$ cat config.mk
export PLATFORM = ihp-sg13g2
export DESIGN_NAME = alu32_result_stage
export DESIGN_NICKNAME = d
export VERILOG_FILES = /design/src/rtl/alu32_result_stage.sv
export SDC_FILE = /design/constraint.sdc
export NUM_CORES = 1
export LEC_CHECK = 0
export BUFFER_PORTS_ARGS = -buffer_cell sg13g2_buf_4
export CAP_MARGIN = 20
export CORE_UTILIZATION = 30
export CTS_CLUSTER_DIAMETER = 60
export DETAILED_ROUTE_END_ITERATION = 10
export GPL_TIMING_DRIVEN = 1
export SETUP_SLACK_MARGIN = 0.4
export SYNTH_ARGS = -nofsm -noshare
export SYNTH_HDL_FRONTEND = slang
export SYNTH_SLANG_ARGS = --single-unit
$ cat constraint.sdc
create_clock -name clk -period 1.4 [get_ports clk]
set_input_delay 0.14 -clock clk [delete_from_list [all_inputs] [get_ports clk]]
set_output_delay 0.14 -clock clk [all_outputs]
set_load 0.1 [all_outputs]
$ cat src/rtl/alu32_result_stage.sv
// ALU result stage: tags each ALU result with {N,Z,C,V} and queues it in a small FIFO.
// Optional sticky overflow flag is enabled by defining ALU32_STICKY_OVF_EN.

module zero32 (
  input  logic [31:0] value,
  output logic        is_zero
);
  assign is_zero = (value == 32'd0);
endmodule

module alu32_result_stage #(
  parameter int DEPTH = 4
) (
  input  logic                       clk,
  input  logic                       rst_n,
  input  logic                       in_valid,
  output logic                       in_ready,
  input  logic [31:0]                in_result,
  input  logic                       in_carry,
  input  logic                       in_overflow,
  output logic                       out_valid,
  input  logic                       out_ready,
  output logic [31:0]                out_result,
  output logic [3:0]                 out_flags,
  output logic [$clog2(DEPTH):0]     count,
  input  logic                       clr_sticky,
  output logic                       sticky_v
);

  localparam int AW = $clog2(DEPTH);
  localparam int CW = AW + 1;

  logic [31:0]      res_mem [DEPTH];
  logic [3:0]       flg_mem [DEPTH];
  logic [AW-1:0]    wr_ptr_reg;
  logic [AW-1:0]    rd_ptr_reg;
  logic [CW-1:0]    count_reg;
  logic [DEPTH-1:0] wr_en;
  logic             push;
  logic             pop;
  logic             res_zero;
  logic [3:0]       in_flags;

  zero32 u_zero32 (
    .value   (in_result),
    .is_zero (res_zero)
  );

  assign in_flags  = {in_result[31], res_zero, in_carry, in_overflow};

  // Handshake readiness decodes only from registered occupancy.
  assign in_ready  = (count_reg != CW'(DEPTH));
  assign out_valid = (count_reg != CW'(0));
  assign push      = in_valid && in_ready;
  assign pop       = out_valid && out_ready;

  genvar gi;
  generate
    for (gi = 0; gi < DEPTH; gi++) begin : g_wr_en
      assign wr_en[gi] = push && (wr_ptr_reg == AW'(gi));
    end
  endgenerate

  always_ff @(posedge clk or negedge rst_n) begin
    if (!rst_n) begin
      for (int i = 0; i < DEPTH; i++) begin
        res_mem[i] <= 32'd0;
        flg_mem[i] <= 4'd0;
      end
    end else begin
      for (int i = 0; i < DEPTH; i++) begin
        if (wr_en[i]) begin
          res_mem[i] <= in_result;
          flg_mem[i] <= in_flags;
        end
      end
    end
  end

  always_ff @(posedge clk or negedge rst_n) begin
    if (!rst_n) begin
      wr_ptr_reg <= '0;
      rd_ptr_reg <= '0;
      count_reg  <= '0;
    end else begin
      if (push) wr_ptr_reg <= wr_ptr_reg + AW'(1);
      if (pop)  rd_ptr_reg <= rd_ptr_reg + AW'(1);
      case ({push, pop})
        2'b10:   count_reg <= count_reg + CW'(1);
        2'b01:   count_reg <= count_reg - CW'(1);
        default: count_reg <= count_reg;
      endcase
    end
  end

  assign out_result = res_mem[rd_ptr_reg];
  assign out_flags  = flg_mem[rd_ptr_reg];
  assign count      = count_reg;

`ifdef ALU32_STICKY_OVF_EN
  logic sticky_reg;

  // An overflow push in the same cycle as a clear keeps the flag set.
  always_ff @(posedge clk or negedge rst_n) begin
    if (!rst_n) begin
      sticky_reg <= 1'b0;
    end else if (push && in_overflow) begin
      sticky_reg <= 1'b1;
    end else if (clr_sticky) begin
      sticky_reg <= 1'b0;
    end
  end

  assign sticky_v = sticky_reg;
`else
  logic sticky_unused;

  assign sticky_unused = clr_sticky;
  assign sticky_v      = 1'b0;
`endif

endmodule

==> impl_summary.log, run 1 <==
INFO  metric run_status = finished with violations
INFO  metric violations = max-fanout violations
INFO  metric timing.fmax = 0.755 GHz
INFO  metric design.final.nets = 683
INFO  metric count_of_warnings_emitted_by_yosys = 1
INFO  metric detail_route.drc_violations = 0
INFO  metric post_synth_main_area_contributors = sg13g2_dfrbpq_1 59%, sg13g2_mux2_1 21%, sg13g2_mux4_1 11%
INFO  metric final_hold_viol_count = 0
INFO  metric n_antenna_cell = 0
INFO  metric taps = 0
INFO  metric timing.final.setup_violations = 0
INFO  metric fp.dieArea = 56300 um2
INFO  metric drt_wl_total = 25.4 mm
INFO  metric largest_register_ffs = 128
INFO  metric critPathRequiredTime = 1260 ps
INFO  metric dp.cells = 512
INFO  metric routed-wl-metal3 = 11.2 mm
INFO  metric std_cell_rows = 53
INFO  metric critPathArrivalTime = 1190 ps
INFO  metric synthesized_cell_area = 12300 um2
INFO  metric detailedPlacementHpwl = 17.9 mm
INFO  metric synth_area_leader_cell = sg13g2_dfrbpq_1
INFO  metric syn-num-nets = 434
INFO  metric synthToLayoutAreaGrowth = 42.7%
INFO  metric fin_setup_tns = 0 ps
INFO  metric core_region_area = 40500 um2
INFO  metric timing.rr.end = res_mem[126]$_DFFE_PN0P_
INFO  metric io_pins = 81
INFO  metric grt_util_all_layers = 6.09%
INFO  metric final_max_slew_viols = 0
INFO  metric dieWidth = 237 um
INFO  metric fill_cells = 2207
INFO  metric cts_buffer_depth = 3
INFO  metric hp-class = in -> reg
INFO  metric start_util = 30.4%
INFO  metric drtAntennaViolNets = 0
INFO  metric worst-path-max-fanout = 8
INFO  metric worst_r2r_startpoint = count[2]$_DFFE_PN0P_
INFO  metric final_critical_path_setup_slack = 74.7 ps
INFO  metric min_path_cells = 5
INFO  metric max_slew_margin = 84.3%
INFO  metric clock-sinks = 147
INFO  metric timing.critical_path.to_type = primary output
INFO  metric initialDrtViolationCount = 207
INFO  metric cts_root_buf = sg13g2_buf_8
INFO  metric detailedRoute.firstPassIterationCount = 4
INFO  metric ys_ff_latch = 147
INFO  metric ys_seq_area_share = 58.6%
INFO  metric final_min_period_over_clock_period = 94.7%
INFO  metric grt_first_pass_wirelength = 37.9 mm
INFO  metric clk-insertion-delay-late = 380 ps
INFO  metric cap_viol_max_count = 0
INFO  metric worstHoldStart = in_valid
INFO  metric layout-drive-gt1-share = 31.1%
INFO  metric clock_tree.htree_level_count = 5
INFO  metric io_buffers = 78
INFO  metric antenna_found_initial = 0
INFO  metric rr_worst_depth = 7
INFO  metric clock_skew = 17.0 ps
INFO  metric metal4RoutedLength = 217 um
INFO  metric synth_area_per_cell = 31.1 um2
INFO  metric yosys_most_used_dff = sg13g2_dfrbpq_1
INFO  metric grt_setup_unrepaired = yes
INFO  metric fanout_violations = 1
INFO  metric grt_start_max_net_pins = 17
INFO  metric critical_path_class = reg -> out
INFO  metric timing.reg2reg.setup_slack = 310 ps
INFO  metric instances_no_fill = 656
INFO  metric grt_overflow = 0
INFO  metric cts_made_buffers = 49
INFO  metric detail_route.wirelength.metal2 = 14.0 mm
INFO  metric finalWorstPathRequiredPeriod = 1330 ps
INFO  metric critPathLaunchType = register
INFO  metric die_height = 237 um
INFO  metric synth_cells = 395
INFO  metric avgViaCountPerCell = 6.43
INFO  metric ff_latch_area = 7210 um2
INFO  metric timing_worst_slew_pin_value = 393 ps
INFO  metric dp_slack = 159 ps
INFO  metric cts_tree = done
INFO  metric wl_per_cell = 38.7 um
INFO  metric dr_total_vias = 4215
INFO  metric synth.distinct_cells = 29
INFO  metric worst_hold_path.endpoint = wr_ptr_reg[0]$_DFFE_PN0P_
INFO  metric multi_input_logic_area = 4390 um2
INFO  metric cts.clk_slew.worst_paths = 20 ps
INFO  metric grt_pass1_vias = 4843
INFO  metric finalWeightedCongestion = 0.483
INFO  metric post-synth-top-area-fraction = 58.6%
-- worst max path at each step --
stage	to	from
2_1_floorplan	flg_mem[14]$_DFFE_PN0P_	count[0]$_DFFE_PN0P_
3_3_place_gp	res_mem[11]$_DFFE_PN0P_	count[1]$_DFFE_PN0P_
3_5_place_dp	flg_mem[10]$_DFFE_PN0P_	in_result[23]
4_1_cts	out_result[0]	rd_ptr_reg[0]$_DFFE_PN0P_
5_1_grt	out_result[0]	rd_ptr_reg[0]$_DFFE_PN0P_
6_report	out_result[0]	rd_ptr_reg[0]$_DFFE_PN0P_
-- timing repair --
action	4_1_cts	5_1_grt
setup buffers	30	16
setup endpoints to repair	165	176
pin swaps	9	12
hold buffers	35	0
resized for setup	135	46
hold endpoints to repair	136	0
-- cell usage after synthesis (all sizes together), types with 2 or more instances --
| cell type | n |
|---|---|
| mux2 | 141 |
| xnor2 | 5 |
| dfrbpq | 147 |
| nand3 | 3 |
| nor3 | 3 |
| mux4 | 35 |
| nor2b | 2 |
| a21oi | 4 |
| nand2 | 2 |
| nand4 | 2 |
| nor4 | 8 |
| nor2 | 3 |
| nand2b | 2 |
| buf | 29 |
| inv | 3 |
-- logic make-up (layout without fill, tap and decap cells) --
logic type             count (synthesis)  count (layout)  share of synthesized area [%]
AND/OR/NAND/NOR                       27              27                           2.23
multiplexers                         176             176                           31.7
AO/OA/AOI/OAI                          7               7                          0.650
buffers and inverters                 32             293                           6.19
XOR/XNOR                               5               5                          0.591
other                                  1               1                         0.0591
flip-flops                           147             147                           58.6
-- worst max-delay path: stages, from the launching register on --
cell and delay (ps):
sg13g2_dfrbpq_2 210, sg13g2_buf_16 100, sg13g2_buf_16 90, sg13g2_mux4_1 290, sg13g2_buf_8 140
-- cell type report --
type / count / area share, %
Clock buffer: 50 / 8.62
Clock inverter: 13 / 0.404
Inverter: 3 / 0.135
Multi-Input combinational cell: 215 / 25.0
Sequential cell: 147 / 41.1
Tie cell: 1 / 0.0414
Timing Repair Buffer: 227 / 24.7
-- cells in the final DEF (no fill, tap or decap), types with 2 or more instances in the layout --
master / synthesis / routed
sg13g2_a21oi_1: 3 / 3
sg13g2_buf_1: 5 / 57
sg13g2_buf_16: 10 / 44
sg13g2_buf_2: 5 / 8
sg13g2_buf_4: 1 / 39
sg13g2_buf_8: 8 / 94
sg13g2_dfrbpq_1: 147 / 143
sg13g2_dfrbpq_2: 0 / 4
sg13g2_dlygate4sd3_1: 0 / 34
sg13g2_inv_1: 2 / 14
sg13g2_mux2_1: 141 / 141
sg13g2_mux4_1: 35 / 35
sg13g2_nand2_2: 0 / 2
sg13g2_nand3_1: 3 / 3
sg13g2_nand4_1: 2 / 2
sg13g2_nor2_2: 1 / 2
sg13g2_nor2b_1: 2 / 2
sg13g2_nor3_2: 1 / 2
sg13g2_nor4_1: 8 / 4
sg13g2_nor4_2: 0 / 4
sg13g2_xnor2_1: 5 / 5
-- routing by layer --
| layer | share of wire (%) | GRT usage [%] | up-vias |
|---|---|---|---|
| Metal2 | 55 | 15.1 | 2001 |
| Metal3 | 44 | 9.69 | 30 |
| Metal4 | 0.85 | 0.116 | 0 |
| Metal5 | 0 | 0 | - |
| Metal1 | - | - | 2184 |
-- through the flow --
| stage | hold slack (ps) | area, um2 | util (%) |
|---|---|---|---|
| 2_1_floorplan | 237 | 12500 | - |
| 3_5_place_dp | 309 | 13300 | 32.8 |
| 6_report | 95.9 | 17500 | 43.3 |
| 3_3_place_gp | 308 | 13300 | 32.8 |
| 4_1_cts | 63.2 | 16900 | 41.8 |
| 5_1_grt | 95.3 | 17500 | 43.3 |
Power of run 1 is not shown: default switching activity piles up to over one toggle a cycle in this logic, so the estimate is an artifact.
==> run 2: changes to the inputs <==
--- a/config.mk
+++ b/config.mk
@@ -5,11 +5,11 @@
 export SDC_FILE = /design/constraint.sdc
 export NUM_CORES = 1
 export LEC_CHECK = 0
-export BUFFER_PORTS_ARGS = -buffer_cell sg13g2_buf_4
 export CAP_MARGIN = 20
 export CORE_UTILIZATION = 30
 export CTS_CLUSTER_DIAMETER = 60
 export DETAILED_ROUTE_END_ITERATION = 10
+export DONT_BUFFER_PORTS = 1
 export GPL_TIMING_DRIVEN = 1
 export SETUP_SLACK_MARGIN = 0.4
 export SYNTH_ARGS = -nofsm -noshare
==> run 2 against run 1 <==
Net effect:
- the flow finishes with violations (negative hold slack, max-fanout violations)
- global-route usage decreased by 0.084 points
- maximum frequency increased by 1.1%
- critical path depth stayed put
- largest cell class unchanged
==> impl_summary.log, run 2 (synthesis results as in run 1) <==
INFO  metric std_cell_rows = 53
INFO  metric max_slew_margin = 85.8%
INFO  metric clock_skew = 6.59 ps
INFO  metric grt_first_pass_wirelength = 37.0 mm
INFO  metric final_hold_viol_count = 125
INFO  metric cap_viol_max_count = 0
INFO  metric fanout_violations = 1
INFO  metric antenna_found_initial = 0
INFO  metric final_critical_path_setup_slack = 89.6 ps
INFO  metric fill_cells = 2225
INFO  metric largest_register_ffs = 128
INFO  metric violations = negative hold slack, max-fanout violations
INFO  metric taps = 0
INFO  metric run_status = finished with violations
INFO  metric critPathArrivalTime = 1170 ps
INFO  metric dr_total_vias = 4095
INFO  metric synthToLayoutAreaGrowth = 37.7%
INFO  metric drt_wl_total = 25.6 mm
INFO  metric finalWorstPathRequiredPeriod = 1310 ps
INFO  metric n_antenna_cell = 0
INFO  metric cell_chain_critical_path = buf_16, buf_1, mux4_1, buf_8
INFO  metric grt_setup_unrepaired = yes
INFO  metric clock_tree.htree_level_count = 5
INFO  metric detailedRoute.firstPassIterationCount = 7
INFO  metric detail_route.drc_violations = 0
INFO  metric final_max_slew_viols = 0
INFO  metric cts_buffer_depth = 3
INFO  metric avgViaCountPerCell = 6.88
INFO  metric timing.hold.ws = -96.3 ps
INFO  metric io_pins = 81
INFO  metric hp-class = in -> async
INFO  metric core_region_area = 40500 um2
INFO  metric detailedPlacementHpwl = 16.3 mm
INFO  metric timing.final.setup_violations = 0
INFO  metric clock-sinks = 147
INFO  metric wl_per_cell = 43.0 um
INFO  metric layout-drive-gt1-share = 29.6%
INFO  metric worst-path-max-fanout = 8
INFO  metric drtAntennaViolNets = 0
INFO  metric timing_worst_slew_pin_value = 356 ps
INFO  metric critPathRequiredTime = 1260 ps
INFO  metric grt_start_max_net_pins = 127
INFO  metric layout_common_cells = 142 x sg13g2_dfrbpq_1, 141 x sg13g2_mux2_1, 97 x sg13g2_buf_8
INFO  metric io_buffers = 0
INFO  metric layout_commonest_cell = sg13g2_dfrbpq_1
INFO  metric grt_pass1_vias = 4538
INFO  metric timing.fmax = 0.763 GHz
INFO  metric grt_overflow = 0
INFO  metric cts_tree = done
INFO  metric cts.clk_slew.worst_paths = 30 ps
INFO  metric slowest_stage = sg13g2_mux4_1
INFO  metric design.final.nets = 622
INFO  metric fp.dieArea = 56300 um2
INFO  metric initialDrtViolationCount = 193
INFO  metric timing.critical_path.to_type = primary output
INFO  metric start_util = 30.4%
INFO  metric grt_util_all_layers = 6.01%
INFO  metric cts_made_buffers = 49
INFO  metric finalWeightedCongestion = 0.475
INFO  metric critPathLaunchType = register
INFO  metric die_height = 237 um
INFO  metric final_min_period_over_clock_period = 93.6%
INFO  metric dieWidth = 237 um
INFO  metric critical_path_class = reg -> out
INFO  metric critical_path.max_stage_delay = 270 ps
INFO  metric cts_root_buf = sg13g2_buf_8
INFO  metric dp_slack = 36.5 ps
INFO  metric clk-insertion-delay-late = 380 ps
## run 2: metrics by stage
| step | instance area, um2 | cells | setup TNS, ps | utilization, % |
|---|---|---|---|---|
| after global placement | 12700 | 443 | 0 | 31.3 |
| after global routing | 16900 | 595 | -12.2 | 41.8 |
| final | 16900 | 595 | 0 | 41.8 |
| after floorplan | 12500 | 395 | 0 | - |
| after CTS | 16000 | 569 | 0 | 39.5 |
| after detailed placement | 12700 | 443 | 0 | 31.3 |
## run 2: area by class of cell
| type | instances | area [um2] | share of cell area (%) |
|---|---|---|---|
| Timing Repair Buffer | 166 | 3760 | 22.2 |
| Sequential cell | 147 | 7210 | 42.6 |
| Clock inverter | 13 | 70.8 | 0.418 |
| Inverter | 3 | 23.6 | 0.139 |
| Tie cell | 1 | 7.26 | 0.0429 |
| Clock buffer | 50 | 1510 | 8.93 |
| Multi-Input combinational cell | 215 | 4340 | 25.6 |
## run 2: worst paths after layout
| check | from | to | slack, ps | depth (start not counted) |
|---|---|---|---|---|
| hold reg to reg | res_mem[68]$_DFFE_PN0P_ | res_mem[68]$_DFFE_PN0P_ | 310 | 1 |
| setup reg to reg | count[0]$_DFFE_PN0P_ | res_mem[45]$_DFFE_PN0P_ | 190 | 10 |
| max in group asynchronous | rst_n | res_mem[29]$_DFFE_PN0P_ | 560 | 3 |
| min in group clk | in_valid | count[2]$_DFFE_PN0P_ | 30 | 4 |
| hold / removal | rst_n | res_mem[90]$_DFFE_PN0P_ | -100 | 0 |
| setup / recovery | rd_ptr_reg[0]$_DFFE_PN0P_ | out_result[0] | 90 | 4 |
## run 2: layer usage
| layer | GRT usage [%] | wire length (um) | vias to the layer above |
|---|---|---|---|
| Metal5 | 0 | 4 | - |
| Metal3 | 9.30 | 10800 | 41 |
| Metal4 | 0 | 201 | 2 |
| Metal1 | - | - | 2033 |
| Metal2 | 15.3 | 14600 | 2019 |
## run 2: critical path, delay by kind of cell, from the launching register on
kind,cells,cell delay [ps]
buffers and inverters,3,320
flip-flops,1,220
multiplexers,1,270
## run 2: what timing repair did
action                                  in CTS  in global routing
hold endpoints to repair                   164                  0
gates cloned                                 0                  0
gates resized for setup                    107                 65
setup buffers                               27                 23
pin swaps                                    6                  4
hold buffers                                36                  0
endpoints found under the setup margin     179                179
Power of run 2 is left out for the same reason.
